`config.mk`:
```
export PLATFORM = asap7
export DESIGN_NAME = sqrt_pipe_arbiter_flat
export DESIGN_NICKNAME = d
export VERILOG_FILES = /design/src/rtl/sqrt_pipe_arbiter_if.sv /design/src/rtl/sqrt_pipe_arbiter.sv /design/src/flat_wrapper.sv
export SDC_FILE = /design/constraint.sdc
export NUM_CORES = 1
export LEC_CHECK = 0
export ABC_AREA = 1
export BUFFER_PORTS_ARGS = -buffer_cell BUFx2_ASAP7_75t_R
export CAP_MARGIN = 20
export CORE_ASPECT_RATIO = 0.9
export CORE_MARGIN = 1
export CORE_UTILIZATION = 59
export CORNER = TC
export CTS_CLUSTER_SIZE = 20
export DETAILED_ROUTE_END_ITERATION = 10
export PLACE_DENSITY = 0.88
export SKIP_LAST_GASP = 1
export SLEW_MARGIN = 20
export SYNTH_ARGS = -nofsm -noshare
export SYNTH_HDL_FRONTEND = slang
export SYNTH_SLANG_ARGS = --single-unit
```
`constraint.sdc`:
```
# times in ps, capacitances in fF
create_clock -name CLK -period 425 [get_ports CLK]
set_input_delay 42.5 -clock CLK [delete_from_list [all_inputs] [get_ports CLK]]
set_output_delay 42.5 -clock CLK [all_outputs]
set_load 2 [all_outputs]
```
`src/rtl/sqrt_pipe_arbiter_if.sv`:
```
// Bus bundle between requesters/sqrt unit/consumer and the sqrt_pipe_arbiter.
// The arbiter takes the slave view; the surrounding clients and sqrt unit take the master view.
interface sqrt_pipe_arbiter_if #(
  parameter int N_REQ = 4,
  parameter int WL    = 24,
  parameter int WLO   = 24,
  parameter int IDW   = 2
);
  logic [N_REQ-1:0]    req_valid;
  logic [N_REQ*WL-1:0] req_data;
  logic [N_REQ-1:0]    req_ready;
  logic [WL-1:0]       sq_din;
  logic [WLO-1:0]      sq_dout;
  logic                resp_valid;
  logic                resp_ready;
  logic [WLO-1:0]      resp_data;
  logic [IDW-1:0]      resp_id;

  modport master (
    output req_valid, req_data, sq_dout, resp_ready,
    input  req_ready, sq_din, resp_valid, resp_data, resp_id
  );

  modport slave (
    input  req_valid, req_data, sq_dout, resp_ready,
    output req_ready, sq_din, resp_valid, resp_data, resp_id
  );
endinterface

```
`src/rtl/sqrt_pipe_arbiter.sv`:
```
// Round-robin arbiter feeding a shared fixed-latency sqrt unit, with id tag pipe and
// credit-protected FWFT response FIFO. Define SQRT_ARB_STATS_EN for grant/stall counters.
module sqrt_pipe_arbiter #(
  parameter int N_REQ      = 4,
  parameter int WL         = 24,
  parameter int WLO        = 24,
  parameter int LAT        = 4,
  parameter int FIFO_DEPTH = 8,
  parameter int IDW        = 2
) (
  input  logic               CLK,
  input  logic               nRST,
  input  logic               CE,
  sqrt_pipe_arbiter_if.slave bus
`ifdef SQRT_ARB_STATS_EN
  ,
  output logic [N_REQ*16-1:0] stat_grants,
  output logic [15:0]         stat_stall
`endif
);
  localparam int AW = $clog2(FIFO_DEPTH);
  localparam int CW = $clog2(FIFO_DEPTH + LAT + 1);

  logic [IDW-1:0]   rr_q, rr_d;
  logic [LAT-1:0]   tag_valid_q, tag_valid_d;
  logic [IDW-1:0]   tag_id_q [LAT];
  logic [IDW-1:0]   tag_id_d [LAT];
  logic [WLO-1:0]   mem_data [FIFO_DEPTH];
  logic [IDW-1:0]   mem_id   [FIFO_DEPTH];
  logic [AW-1:0]    wr_ptr_q, wr_ptr_d, rd_ptr_q, rd_ptr_d;
  logic [CW-1:0]    count_q, count_d, inflight;
  logic             credit_ok, grant_any, push, pop, resp_valid_int;
  logic [IDW-1:0]   grant_id;
  logic [N_REQ-1:0] grant_oh;
  logic [WL-1:0]    din_mux;

  always_comb begin
    inflight = '0;
    for (int i = 0; i < LAT; i++) begin
      inflight = inflight + CW'(tag_valid_q[i]);
    end
  end

  // Results already queued plus those still in the sqrt pipe must fit in the FIFO.
  assign credit_ok = (count_q + inflight) < CW'(FIFO_DEPTH);

  // nRST gates the grant so req_ready/sq_din drop the moment reset is asserted.
  always_comb begin
    grant_any = 1'b0;
    grant_id  = '0;
    if (nRST && CE && credit_ok) begin
      for (int k = 1; k <= N_REQ; k++) begin
        if (!grant_any && bus.req_valid[(int'(rr_q) + k) % N_REQ]) begin
          grant_any = 1'b1;
          grant_id  = IDW'((int'(rr_q) + k) % N_REQ);
        end
      end
    end
  end

  always_comb begin
    grant_oh = '0;
    din_mux  = '0;
    for (int i = 0; i < N_REQ; i++) begin
      grant_oh[i] = grant_any && (grant_id == IDW'(i));
      if (grant_oh[i]) begin
        din_mux = bus.req_data[i*WL +: WL];
      end
    end
  end

  assign rr_d = grant_any ? grant_id : rr_q;

  always_comb begin
    tag_valid_d = tag_valid_q;
    tag_id_d    = tag_id_q;
    if (CE) begin
      tag_valid_d[0] = grant_any;
      tag_id_d[0]    = grant_id;
      for (int i = 1; i < LAT; i++) begin
        tag_valid_d[i] = tag_valid_q[i-1];
        tag_id_d[i]    = tag_id_q[i-1];
      end
    end
  end

  assign resp_valid_int = (count_q != '0);
  assign push           = CE && tag_valid_q[LAT-1];
  assign pop            = resp_valid_int && bus.resp_ready;

  always_comb begin
    wr_ptr_d = push ? wr_ptr_q + AW'(1) : wr_ptr_q;
    rd_ptr_d = pop  ? rd_ptr_q + AW'(1) : rd_ptr_q;
    count_d  = count_q + CW'(push) - CW'(pop);
  end

  always_ff @(posedge CLK or negedge nRST) begin
    if (!nRST) begin
      rr_q        <= IDW'(N_REQ - 1);
      tag_valid_q <= '0;
      for (int i = 0; i < LAT; i++) begin
        tag_id_q[i] <= '0;
      end
      wr_ptr_q    <= '0;
      rd_ptr_q    <= '0;
      count_q     <= '0;
    end else begin
      rr_q        <= rr_d;
      tag_valid_q <= tag_valid_d;
      tag_id_q    <= tag_id_d;
      wr_ptr_q    <= wr_ptr_d;
      rd_ptr_q    <= rd_ptr_d;
      count_q     <= count_d;
    end
  end

  // Storage has no reset; occupancy is tracked by the pointers and count only.
  always_ff @(posedge CLK) begin
    if (push) begin
      mem_data[wr_ptr_q] <= bus.sq_dout;
      mem_id[wr_ptr_q]   <= tag_id_q[LAT-1];
    end
  end

  assign bus.req_ready  = grant_oh;
  assign bus.sq_din     = din_mux;
  assign bus.resp_valid = resp_valid_int;
  assign bus.resp_data  = resp_valid_int ? mem_data[rd_ptr_q] : '0;
  assign bus.resp_id    = resp_valid_int ? mem_id[rd_ptr_q]   : '0;

`ifdef SQRT_ARB_STATS_EN
  for (genvar gi = 0; gi < N_REQ; gi++) begin : g_stat_grant
    logic [15:0] grant_cnt_q, grant_cnt_d;

    always_comb begin
      grant_cnt_d = grant_cnt_q;
      if (grant_oh[gi] && grant_cnt_q != 16'hFFFF) begin
        grant_cnt_d = grant_cnt_q + 16'd1;
      end
    end

    always_ff @(posedge CLK or negedge nRST) begin
      if (!nRST) grant_cnt_q <= '0;
      else       grant_cnt_q <= grant_cnt_d;
    end

    assign stat_grants[gi*16 +: 16] = grant_cnt_q;
  end

  logic [15:0] stall_cnt_q, stall_cnt_d;

  always_comb begin
    stall_cnt_d = stall_cnt_q;
    if ((|bus.req_valid) && CE && !credit_ok && stall_cnt_q != 16'hFFFF) begin
      stall_cnt_d = stall_cnt_q + 16'd1;
    end
  end

  always_ff @(posedge CLK or negedge nRST) begin
    if (!nRST) stall_cnt_q <= '0;
    else       stall_cnt_q <= stall_cnt_d;
  end

  assign stat_stall = stall_cnt_q;
`endif
endmodule

```
`src/flat_wrapper.sv`:
```
// flat-port wrapper written by rule: the top's interface ports become plain ports
module sqrt_pipe_arbiter_flat 
#(
  parameter int N_REQ      = 4,
  parameter int WL         = 24,
  parameter int WLO        = 24,
  parameter int LAT        = 4,
  parameter int FIFO_DEPTH = 8,
  parameter int IDW        = 2
)
  (CLK, nRST, CE, bus_req_valid, bus_req_data, bus_sq_dout, bus_resp_ready, bus_req_ready, bus_sq_din, bus_resp_valid, bus_resp_data, bus_resp_id);
  sqrt_pipe_arbiter_if #(.N_REQ(N_REQ), .WL(WL), .WLO(WLO), .IDW(IDW)) bus_i ();
  input  logic CLK;
  input  logic nRST;
  input  logic CE;
  input wire logic [$bits(bus_i.req_valid)-1:0] bus_req_valid;
  input wire logic [$bits(bus_i.req_data)-1:0] bus_req_data;
  input wire logic [$bits(bus_i.sq_dout)-1:0] bus_sq_dout;
  input wire logic [$bits(bus_i.resp_ready)-1:0] bus_resp_ready;
  output wire logic [$bits(bus_i.req_ready)-1:0] bus_req_ready;
  output wire logic [$bits(bus_i.sq_din)-1:0] bus_sq_din;
  output wire logic [$bits(bus_i.resp_valid)-1:0] bus_resp_valid;
  output wire logic [$bits(bus_i.resp_data)-1:0] bus_resp_data;
  output wire logic [$bits(bus_i.resp_id)-1:0] bus_resp_id;
  assign bus_i.req_valid = bus_req_valid;
  assign bus_i.req_data = bus_req_data;
  assign bus_i.sq_dout = bus_sq_dout;
  assign bus_i.resp_ready = bus_resp_ready;
  assign bus_req_ready = bus_i.req_ready;
  assign bus_sq_din = bus_i.sq_din;
  assign bus_resp_valid = bus_i.resp_valid;
  assign bus_resp_data = bus_i.resp_data;
  assign bus_resp_id = bus_i.resp_id;
  sqrt_pipe_arbiter #(.N_REQ(N_REQ), .WL(WL), .WLO(WLO), .LAT(LAT), .FIFO_DEPTH(FIFO_DEPTH), .IDW(IDW)) u_core (.CLK(CLK), .nRST(nRST), .CE(CE), .bus(bus_i));
endmodule
```
== Word-level counts from Yosys, hierarchy flattened ==
Memory sizes are Yosys's and may differ from the RTL's.
Cells that the tools add are included.
Widths: inputs -> output; s select.

* Add/subtract/negate cells: 12
* Multiply operators: 0
* Divide/modulo/power cells: 0
* $lt $le $gt $ge: 5
* Eq/ne operators: 3
* Shift-type cells: 0
* Mux-type cells: 33
* Bitwise gates (word level): 4
* Reductions and logical operators: 20

{| class="wikitable"
|+ Operator list
! kind !! count
|-
| $mux 24 || 5
|-
| $mux 1 || 18
|-
| $lt 3x4->1 const B || 4
|-
| $add 4x1->4 || 3
|-
| $mux 2 || 6
|-
| $logic_and 1x1->1 || 11
|-
| $bmux 1 s2 || 4
|-
| $reduce_or 2->1 || 4
|-
| $add 3x1->3 const B || 2
|-
| $add 2x1->2 const B || 2
|-
| $add 2x2->2 const B || 2
|-
| $add 4x4->4 || 1
|-
| $and 1x1->1 const A || 4
|-
| $eq 2x2->1 const B || 2
|-
| $lt 4x4->1 const B || 1
|-
| $reduce_bool 4->1 || 1
|-
| $sub 4x1->4 || 1
|-
| $logic_not 1->1 || 3
|-
| $add 1x1->2 || 1
|-
| $eq 2x1->1 const B || 1
|-
| $logic_not 2->1 || 1
|}

* Bits in registers: 24
* Latch bits: 0
* Bits in writable memories: 208
* Bits in read-only memories: 0
* Input bits: 128
* Output and inout port bits: 55
* Logic and storage cells: 88
* Memories: 2

{| class="wikitable"
|+ Memories
! memory !! words !! bits a word !! rd ports !! clocked after Yosys merged registers in !! wr ports !! line !! RTL
|-
| u_core.mem_data || 8 || 24 || 1 || 0 || 1 || sqrt_pipe_arbiter.sv:28 || <nowiki>logic [WLO-1:0] mem_data [FIFO_DEPTH];</nowiki>
|-
| u_core.mem_id || 8 || 2 || 1 || 0 || 1 || sqrt_pipe_arbiter.sv:29 || <nowiki>logic [IDW-1:0] mem_id [FIFO_DEPTH];</nowiki>
|}

== Longest topological paths before layout ==
Gate-level depths: netlist of the first run.

* Word-level depth: 26
* Mapped depth: 14
* Depth with buffers taken out: 12

== Worst setup path before layout of the first run ==
Ideal clock, no wire load.

* Path kind: reg-to-output
* Start: register u_core.rr_q[0]
* End: output port bus_sq_din[10]
* Arrival: 351.1 ps
* Data required time: 382.5 ps
* Slack: 31.4 ps
* Cell stages (with the launch flop): 14
* Buffers on the path: 2
* Cells stage by stage: DFFASRHQNx1 BUFx12f XOR2x1 INVx1 NAND2x2 NAND2x2 NOR2x1 NAND2x1 OAI21x1 NAND2x2 BUFx12f NOR3x1 NOR2x1 NAND2x2

* Longest elaborated chain between the ends: 24
* Elaborated cells between the ends (all ways): 47
* Classes of those cells: 4 x add/sub; 3 x eq/ne; 29 x mux; 11 x reduce/logical

{| class="wikitable"
|+ RTL lines
! item !! line !! RTL
|-
| from (decl) || sqrt_pipe_arbiter.sv:24 || <nowiki>logic [IDW-1:0] rr_q, rr_d;</nowiki>
|-
| from (signal assigned) || sqrt_pipe_arbiter.sv:99 || <nowiki>rr_q <= IDW'(N_REQ - 1);</nowiki>
|-
| from (signal assigned) || sqrt_pipe_arbiter.sv:108 || <nowiki>rr_q <= rr_d;</nowiki>
|-
| $add 2x1->2 || sqrt_pipe_arbiter.sv:53, sqrt_pipe_arbiter.sv:55 ||
|-
| $bmux 1 s2 || sqrt_pipe_arbiter.sv:53 || <nowiki>if (!grant_any && bus.req_valid[(int'(rr_q) + k) % N_REQ]) begin</nowiki>
|-
| $mux 1 (not written as such) (2 in a row) || sqrt_pipe_arbiter.sv:53 ||
|-
| $mux 1 || sqrt_pipe_arbiter.sv:53 ||
|-
| $mux 1 || sqrt_pipe_arbiter.sv:51 || <nowiki>if (nRST && CE && credit_ok) begin</nowiki>
|-
| $logic_not 1->1 || sqrt_pipe_arbiter.sv:53 ||
|-
| $logic_and 1x1->1 || sqrt_pipe_arbiter.sv:53 ||
|-
| $mux 1 || sqrt_pipe_arbiter.sv:53 ||
|-
| [5 not listed] || n/a ||
|-
| $logic_not 1->1 || sqrt_pipe_arbiter.sv:53 ||
|-
| $logic_and 1x1->1 || sqrt_pipe_arbiter.sv:53 ||
|-
| $mux 2 || sqrt_pipe_arbiter.sv:53 ||
|-
| $mux 2 || sqrt_pipe_arbiter.sv:51 ||
|-
| $logic_not 2->1 || sqrt_pipe_arbiter.sv:65 || <nowiki>grant_oh[i] = grant_any && (grant_id == IDW'(i));</nowiki>
|-
| $logic_and 1x1->1 || sqrt_pipe_arbiter.sv:65 ||
|-
| $mux 24 (3 in a row) || sqrt_pipe_arbiter.sv:66 || <nowiki>if (grant_oh[i]) begin</nowiki>
|-
| $mux 24 * || sqrt_pipe_arbiter.sv:66 ||
|-
| to (decl) || flat_wrapper.sv:21 || <nowiki>output wire logic [$bits(bus_i.sq_din)-1:0] bus_sq_din;</nowiki>
|}

Mark *: on every way between the ends. The rest lies on a longest branch, timed or not. The select of a mux whose other input is x is not followed.

== Worst setup path after layout of the first run ==
* Start: register u_core.rr_q[0]
* End: output port bus_sq_din[11]

The elaborated chain is that of the path after synthesis.

==> results of run 1 <==
==> synthesized netlist by cell type (all sizes together) <==
cell and number:
AND4 4, NAND2 49, XNOR2 1, OAI21 15
NAND3 7, DFFASRHQN 24, BUF 101, AOI21 16
FA 1, AO21 321, OA211 23, NOR2 355
OR3 24, NOR3 25, OA21 58, AOI221 26
AND2 10, AND3 7, INV 140, DFFHQN 208
TIEHI 1, XOR2 9
==> flip-flops by register name, summed over array words and instances (netlist names) <==
signal and count:
u_core.count_q 4, u_core.mem_data 192, u_core.mem_id 16, u_core.rd_ptr_q 3, u_core.rr_q 2, u_core.tag_id_q 8
u_core.tag_valid_q 4, u_core.wr_ptr_q 3
==> repair_timing <==
| item | 4_1_cts | 5_1_grt |
|---|---|---|
| cloned | 2 | 2 |
| endpoints found under the hold margin | 226 | 0 |
| resized for setup | 34 | 28 |
| setup buffers | 13 | 6 |
| setup endpoints to repair | 48 | 54 |
| hold buffers | 58 | 0 |
| pin swaps | 20 | 5 |
==> report_power, final <==
group | internal, mW | total [mW] | switching [mW]
Clock | 0.295 | 0.529 | 0.233
Sequential | 1.25 | 1.50 | 0.246
Combinational | 1.04 | 2.04 | 0.993
==> area by class of cell <==
type	instances	area, um^2
Multi-Input combinational cell	951	94.7
Fill cell	1338	88.9
Sequential cell	232	69.8
Timing Repair Buffer	304	25.1
Clock buffer	44	6.66
Inverter	140	6.34
Tap cell	120	3.50
Tie cell	24	1.05
Clock inverter	3	0.539
==> worst register-to-register path, stage by stage, from the launching register on <==
cell         delay, ps
DFFASRHQNx1         79
BUFx3               34
AND4x1              21
INVx1               18
AND2x2              30
NAND2x1             11
INVx1               21
NOR2x1              21
OR3x1               36
FAx1                30
XOR2x2              33
XOR2x2              33
==> per-layer routing <==
layer	global-route usage, %	vias up	share of wire (%)
M7	0	-	0
M3	23.7	908	49
M1	-	5132	-
M6	0	0	0
M4	3.30	152	13
M5	3.28	0	4.6
M2	26.1	6779	34
==> worst min path at each step <==
stage | slack, ps | cells after the start | start | endpoint
floorplan | 16 | 0 | nRST | u_core.rr_q[0]
global placement | 57 | 1 | u_core.tag_id_q[5] | u_core.tag_id_q[5]
detailed placement | 59 | 1 | u_core.tag_id_q[5] | u_core.tag_id_q[5]
CTS | 3 | 4 | bus_resp_ready | u_core.rd_ptr_q[1]
global route | 1 | 4 | bus_sq_dout[3] | u_core.mem_data[5][3]
finish | 7 | 4 | bus_resp_ready | u_core.rd_ptr_q[1]
==> metrics by stage <==
stage / hold WS [ps] / area, um^2 / setup TNS [ps] / setup WS (ps) / utilization [%]
final: 6.97 / 208 / -2399 / -94.4 / 70.0
after global routing: 1.03 / 208 / -2856 / -111 / 70.0
after CTS: 2.62 / 206 / -2179 / -84.4 / 69.6
after detailed placement: 58.7 / 192 / -3.34 / -1.48 / 64.8
after global placement: 57.5 / 192 / 0 / 7.06 / 64.8
after floorplan: 15.8 / 180 / 0 / 31.4 / -
==> kinds of logic after synthesis <==
logic type / after synthesis / synth area share [%]
and+or+nand+nor: 481 / 26.1
AOI/OAI and AO/OA: 459 / 25.5
buffers and inverters: 241 / 8.30
DFF: 232 / 39.0
xor gates and xnor gates: 10 / 0.905
adders and majority gates: 1 / 0.114
other: 1 / 0.0245
==> flow_summary.yaml, run 1 <==
worst_setup_path:
  critPathLaunch: "u_core.rr_q[0]"
  r2r_setup_slack_ps: 38
  path_class: "register to primary output"
  cp.required_ps: 383
  r2r-end: "u_core.count_q[2]"
  r2r_start: "u_core.count_q[0]"
  path_common_cell: "NAND2x1"
  critPathArrivalTime_ps: 477
  cp_slowest_cell: "DFFASRHQNx1"
  start_kind: "register"
  endpoint_kind: "primary output"
  crit_path_end: "bus_sq_din[11]"
  path_depth: 15
  cp_num_buf_inv: 5
  slowest_delay_ps: 67
  path_cells: "BUFx6f, INVx5, NAND2x1, NAND2x1, NAND2x1, NAND2x1, NOR2x1, INVx1, AOI21x1, NAND3x2, BUFx6f, NOR2x2, NOR2x1, NAND2x2, BUFx2"
  crit_fanout: 8
  reg2reg_depth: 11
  cp_top_family: "simple AND/OR/NAND/NOR gates"
floorplan:
  die_x_um: 20.4
  num_rows: 60
  ios: 183
  core_area_um2: 297
  die_h_um: 18.5
  die_area_um2: 377
  start_util_pct: 60.3
sta:
  drv_slew: 0
  fin_crit_sh_pct: 122
  setup_ws_ps: -94.4
  rsz0062_at_grt: "true"
  worstMarginPinSlew_ps: 144
  fin_skew_ps: 4.81
  hold_violations: 0
  fmax_mhz: 1930
  slew_headroom_pct: 55.1
  fin_crit_ps: 519
  setup-violations-final: 28
cts:
  root_buffer: "BUFx4"
  clk_latency_ps: 99
  cts_tree: "done"
  cts_sinks: 232
  path_clk_slew_ps: 16
  cts_buffers: 27
  cts_max_level: 1
  clk_path_buf_depth: 3
synthesis:
  avgSynthCellArea_um2: 0.125
  synth_cell_types: 30
  synth.yosys.seq_area_share_pct: 39.0
  netlist.area_leader.share_pct: 33.9
  synthCells: 1425
  synthesis.area_um2: 179
  yosysWarningCount: 1
  synth.area.top_cells: "DFFHQNx1, NOR2x1, AO21x1, DFFASRHQNx1, BUFx2"
  ys_ff_latch: 232
  synth_area_leader_cell: "DFFHQNx1"
layout:
  finalNonFillerCells: 1818
  drive_above_1_share_pct: 29.7
  final_cell_mix: "NOR2x1, AO21x1, BUFx2"
  layout.nets: 1809
  final_common_cell: "NOR2x1"
  n_antenna_cell: 0
  syn_to_final_growth_pct: 16.1
power:
  power.density_nw_per_um2: 19600
  ir_drop_v: 0.00828
  total_power_mw: 4.06
  power_leakage_nw: 165
drt:
  firstDrtPassIters: 6
  ant_nets: 0
  drt-m2-wl_um: 1240
  viasPerCell: 7.13
  drt_first_iter_violations: 259
  drc: 0
  vias: 12971
  m4_length_um: 471
  m3WireLength_um: 1790
  wl_per_cell_um: 2.02
  drt_wl_total_um: 3670
placed_design:
  hpwl_um: 2310
  globalplace.congestion: 0.552
  io_buffers: 182
  dp.cells: 1690
grt:
  gr-total-overflow: 0
  grt_usage_pct: 11.5
  grt_pass1_vias: 12319
  grt_max_degree: 55
  grt_pass1_wl_um: 5840
job:
  drv_cap: 0
min_path:
  hold_path.class: "input port to register"
status:
  violations: "setup timing"
  outcome: "finished, violations left"
Power figures use the tool's default switching activity.
==> run 2: changes to the inputs <==
- CORE_UTILIZATION: 59 -> 53
- PLACE_DENSITY: 0.88 -> 0.84
- SETUP_SLACK_MARGIN: unset -> 15.0
- clock period: 425 -> 450 ps (I/O delays scaled with it)
==> run 2 against run 1 <==
The flow still finishes with violations (setup timing); flip-flop and latch count is the same; clock power shrank 16%; critical path type unchanged; wire length shrank 0.38%.
==> flow_summary.yaml, run 2 (same netlist as run 1, synthesis figures left out) <==
status:
  outcome: "finished, violations left"
  violations: "setup timing"
grt:
  grt_pass1_wl_um: 5760
  gr-total-overflow: 0
  grt_usage_pct: 10.3
  grt_max_degree: 53
  grt_pass1_vias: 11986
floorplan:
  die_h_um: 19.4
  num_rows: 64
  ios: 183
  start_util_pct: 53.5
  core_area_um2: 334
  die_x_um: 21.4
  die_area_um2: 415
drt:
  vias: 12828
  drt_wl_total_um: 3660
  ant_nets: 0
  m4_length_um: 456
  m3WireLength_um: 1760
  viasPerCell: 6.99
  firstDrtPassIters: 3
  drt-m2-wl_um: 1300
  wl_per_cell_um: 1.99
  drt_first_iter_violations: 231
  drc: 0
cts:
  cts_buffers: 27
  cts_sinks: 232
  cts_max_level: 1
  clk_path_buf_depth: 3
  path_clk_slew_ps: 16
  root_buffer: "BUFx4"
  clk_latency_ps: 98
  cts_tree: "done"
placed_design:
  dp.cells: 1695
  pre_cts_ws_ps: -11.8
  hpwl_um: 2270
  io_buffers: 182
  placed_area_um2: 192
  globalplace.congestion: 0.552
layout:
  final_common_cell: "NOR2x1"
  largest_reg_flops: 192
  n_antenna_cell: 0
  largest_registers: "u_core.mem_data: 192 flops, u_core.mem_id: 16 flops, u_core.tag_id_q: 8 flops"
  drive_above_1_share_pct: 30.2
  final_cell_mix: "NOR2x1, AO21x1, BUFx2"
  top_register: "u_core.mem_data"
  syn_to_final_growth_pct: 16.5
  layout.nets: 1820
  n_fill_cell: 1564
  finalInstanceArea_um2: 208
  finalNonFillerCells: 1836
min_path:
  holdPathEnd: "u_core.rd_ptr_q[1]"
  min-delay-start: "bus_resp_ready"
  hold_path.class: "input port to register"
  hold_depth: 4
worst_setup_path:
  path_depth: 14
  path_class: "register to primary output"
  start_kind: "register"
  cp_top_family: "buffers and inverters"
  cp.required_ps: 405
  r2r-end: "u_core.count_q[2]"
  critPathArrivalTime_ps: 471
  endpoint_kind: "primary output"
  path_cells: "BUFx3, XOR2x1, OAI21x1, NAND2x2, INVx2, AOI21x1, AOI21x1, BUFx6f, NAND3x2, BUFx6f, NOR2x1, NOR2x1, NAND2x2, BUFx2"
  r2r_setup_slack_ps: 68
  r2r_start: "u_core.count_q[0]"
  slowest_delay_ps: 70
  crit_fanout: 6
  cp_num_buf_inv: 5
  cp_slowest_cell: "DFFASRHQNx1"
  reg2reg_depth: 11
sta:
  setup-violations-final: 28
  drv_slew: 0
  hold_violations: 0
  worstMarginPinSlew_ps: 133
  fin_crit_ps: 516
  hold_ws_ps: 6.84
  fmax_mhz: 1940
  setup_ws_ps: -65.5
  fin_crit_sh_pct: 115
  fin_skew_ps: 5.81
  rsz0062_at_grt: "true"
  slew_headroom_pct: 58.3
power:
  power_leakage_nw: 166
  power.density_nw_per_um2: 18300
  ir_drop_v: 0.00656
job:
  drv_cap: 0
run 2: changes by cell type in the layout (fill, tap and decap cells not counted), sizes merged:
cell | before | now
BUF | 348 | 355
CKINVDC | 1 | 0
INV | 142 | 145
NAND3 | 7 | 8
run 2: worst register-to-register path, delay by kind of cell (launching register included):
family / cells / stage delay [ps]
adder cells (fa/ha/maj): 1 / 28
flip-flops: 1 / 80
XOR/XNOR: 2 / 65
buffers and inverters: 3 / 72
AND/OR/NAND/NOR: 5 / 118
run 2: through the flow:
| step | TNS, ps | util (%) | total power [mW] |
|---|---|---|---|
| after floorplan | 0 | - | 2.98 |
| after global placement | -23.6 | 57.6 | 3.22 |
| after detailed placement | -189 | 57.6 | 3.24 |
| after CTS | -1644 | 61.7 | 3.78 |
| after global routing | -2174 | 62.3 | 3.95 |
| final | -1616 | 62.3 | 3.82 |
run 2: worst max-delay path by stage:
stage,start,end,slack [ps]
after global routing,u_core.rr_q[0],bus_sq_din[18],-85
final,u_core.rr_q[0],bus_sq_din[18],-66
after global placement,u_core.rr_q[0],bus_sq_din[10],-2
after CTS,u_core.rr_q[0],bus_sq_din[12],-65
after floorplan,u_core.rr_q[0],bus_sq_din[10],54
after detailed placement,u_core.rr_q[0],bus_sq_din[22],-12
run 2: report_power, final:
part	internal [mW]	switching [mW]	total (mW)
clock	0.235	0.212	0.447
sequential	1.19	0.226	1.41
combinational	1.01	0.946	1.96
run 2: what timing repair did:
| item | CTS | global route |
|---|---|---|
| hold buffers | 56 | 0 |
| endpoints found under the setup margin | 54 | 54 |
| gates resized for setup | 39 | 16 |
| setup buffers | 16 | 15 |
| cloned | 4 | 4 |
| pin swaps | 9 | 6 |
| endpoints found under the hold margin | 226 | 0 |
run 2: layer usage:
metal / global-route usage [%] / up-vias / part of all wire (%)
M7: 0 / - / 0
M6: 0 / 0 / 0
M5: 2.46 / 0 / 3.9
M4: 2.99 / 135 / 12
M3: 20.9 / 800 / 48
M2: 23.9 / 6739 / 36
M1: - / 5154 / -
run 2: layout make-up:
cell class                 instances  area, um^2  share of cell area (%)
inverter                         140        6.31                    3.03
multi-input combinational        952        95.0                    45.6
timing repair inverter             1      0.0583                  0.0280
tie                               24        1.05                   0.504
sequential                       232        69.8                    33.5
timing repair buffer             313        26.2                    12.6
clock inverter                     4       0.335                   0.161
clock buffer                      42        5.77                    2.77
tap                              128        3.73                    1.79
==> run 3: changes to the inputs <==
- PLACE_DENSITY: 0.84 -> 0.8
==> run 3 against run 2 <==
The run still ends with setup timing unresolved; core utilization grew 1.3 points; critical endpoint is now bus_sq_din[5]; total power grew 4.1%; worst hold slack gained 0.20 ps; largest cell class unchanged; via count grew 1.4%; count of clock-buffer cells in the layout grew 6; clock power grew 18%; clock skew shrank 1.1 ps; critical path type unchanged; first-iteration DRC count grew 4.3%.
==> flow_summary.yaml, run 3 (same netlist as run 1, synthesis figures left out) <==
power:
  combPwrFrac_pct: 51.2
  power_leakage_nw: 171
  switchingPower_mw: 1.43
  power_frac_seq_pct: 35.6
  ir_drop_v: 0.00587
  p_clk_share_pct: 13.2
  p_int_mw: 2.54
  power.density_nw_per_um2: 18700
  p_sw_share_pct: 36.0
  total_power_mw: 3.97
sta:
  fin_crit_sh_pct: 116
  drv_slew: 0
  slew_headroom_pct: 58.8
  finalSetupTns_ps: -1734
  fmax_mhz: 1910
  setup_ws_ps: -72.7
  hold_ws_ps: 7.04
  setup-violations-final: 28
  hold_violations: 0
  fin_crit_ps: 523
  fin_skew_ps: 4.68
  worstMarginPinSlew_ps: 132
  rsz0062_at_grt: "true"
drt:
  top_layer_used: "M5"
  viasPerCell: 7.07
  wl_per_cell_um: 2.02
  ant_nets: 0
  drt_first_iter_violations: 241
  m3WireLength_um: 1780
  m4_length_um: 428
  firstDrtPassIters: 4
  drc: 0
  drt-m2-wl_um: 1370
  vias: 13014
  drt_wl_total_um: 3720
worst_setup_path:
  crit_path_end: "bus_sq_din[5]"
  path_class: "register to primary output"
  endpoint_kind: "primary output"
  critPathLaunch: "u_core.rr_q[0]"
  reg2reg_depth: 11
  r2r_setup_slack_ps: 63
  r2r-end: "u_core.count_q[2]"
  cp.required_ps: 405
  r2r_start: "u_core.count_q[0]"
  crit_fanout: 28
  start_kind: "register"
  critPathArrivalTime_ps: 478
floorplan:
  start_util_pct: 53.5
  die_x_um: 21.4
  ios: 183
  core_area_um2: 334
  die_h_um: 19.4
  die_area_um2: 415
  num_rows: 64
cts:
  path_clk_slew_ps: 16
  clk_latency_ps: 99
  cts_sinks: 232
  root_buffer: "BUFx4"
  cts_max_level: 1
  clk_path_buf_depth: 3
  cts_buffers: 27
  cts_tree: "done"
layout:
  finalNonFillerCells: 1842
  syn_to_final_growth_pct: 18.8
  n_fill_cell: 1563
  postLayoutCoreUtil_pct: 63.6
  final_cell_mix: "NOR2x1, AO21x1, BUFx2"
  top_register: "u_core.mem_data"
  drive_above_1_share_pct: 31.2
  finalInstanceArea_um2: 213
  largest_registers: "u_core.mem_data: 192 flops, u_core.mem_id: 16 flops, u_core.tag_id_q: 8 flops"
  largest_reg_flops: 192
  final_common_cell: "NOR2x1"
  n_antenna_cell: 0
  layout.nets: 1822
status:
  outcome: "finished, violations left"
  violations: "setup timing"
placed_design:
  hpwl_um: 2350
  dp.cells: 1696
  pre_cts_ws_ps: 11.6
  io_buffers: 182
  placed_area_um2: 192
  globalplace.congestion: 0.541
grt:
  grt_usage_pct: 10.7
  gr-total-overflow: 0
  grt_pass1_wl_um: 5950
  grt_pass1_vias: 12401
  grt_max_degree: 53
job:
  drv_cap: 0
min_path:
  hold_path.class: "input port to asynchronous set/reset pin"
## run 3: final cells by class
cell class	instances	area [um^2]	share of cell area [%]
clock inverter	2	0.190	0.0892
timing repair buffer	317	27.5	12.9
tie	24	1.05	0.494
multi-input combinational	951	96.7	45.5
clock buffer	48	7.33	3.45
tap	128	3.73	1.76
inverter	140	6.31	2.97
sequential	232	69.8	32.8
## run 3: how the worst min path moves through the flow
stage          cells past startpoint                  to  slack, ps
6_report                           5   u_core.count_q[0]          7
5_1_grt                            5   u_core.count_q[0]          4
4_1_cts                            5   u_core.count_q[0]          5
3_5_place_dp                       1  u_core.tag_id_q[5]         59
3_3_place_gp                       1  u_core.tag_id_q[5]         57
2_1_floorplan                      0      u_core.rr_q[0]         18
## run 3: power groups by stage
| stage | sequential [mW] | combinational, mW | clock (mW) |
|---|---|---|---|
| 6_report | 1.41 | 2.03 | 0.526 |
| 5_1_grt | 1.43 | 2.13 | 0.546 |
| 4_1_cts | 1.41 | 2.00 | 0.527 |
| 3_5_place_dp | 1.44 | 1.80 | 0 |
| 3_3_place_gp | 1.43 | 1.78 | 0 |
| 2_1_floorplan | 1.41 | 1.57 | 0 |
## run 3: critical path, stage by stage, from the launching register on
cell and delay, ps:
DFFASRHQNx1 61, BUFx6f 29, INVx5 11, BUFx6f 16, NAND2x1 13, NAND2x1 25, NAND2x2 14, BUFx3 20
NOR2x1 10, INVx1 14, NAND3x2 19, BUFx10 36, NOR3x1 34, NOR2x2 17, NAND2x2 9, BUFx2 22
## run 3: routing by layer
layer	vias to the layer above	GRT usage, %
M1	5148	-
M2	6893	25.0
M3	816	21.3
M4	157	2.81
M5	0	2.84
M6	0	0
M7	-	0
## run 3: what timing repair did
action                     CTS  global route
gates resized for setup     83            19
hold endpoints to repair   225             0
pin swaps                   33            31
setup endpoints to repair   54            52
setup buffers               25             7
hold buffers                56             0
cloned                       7             1
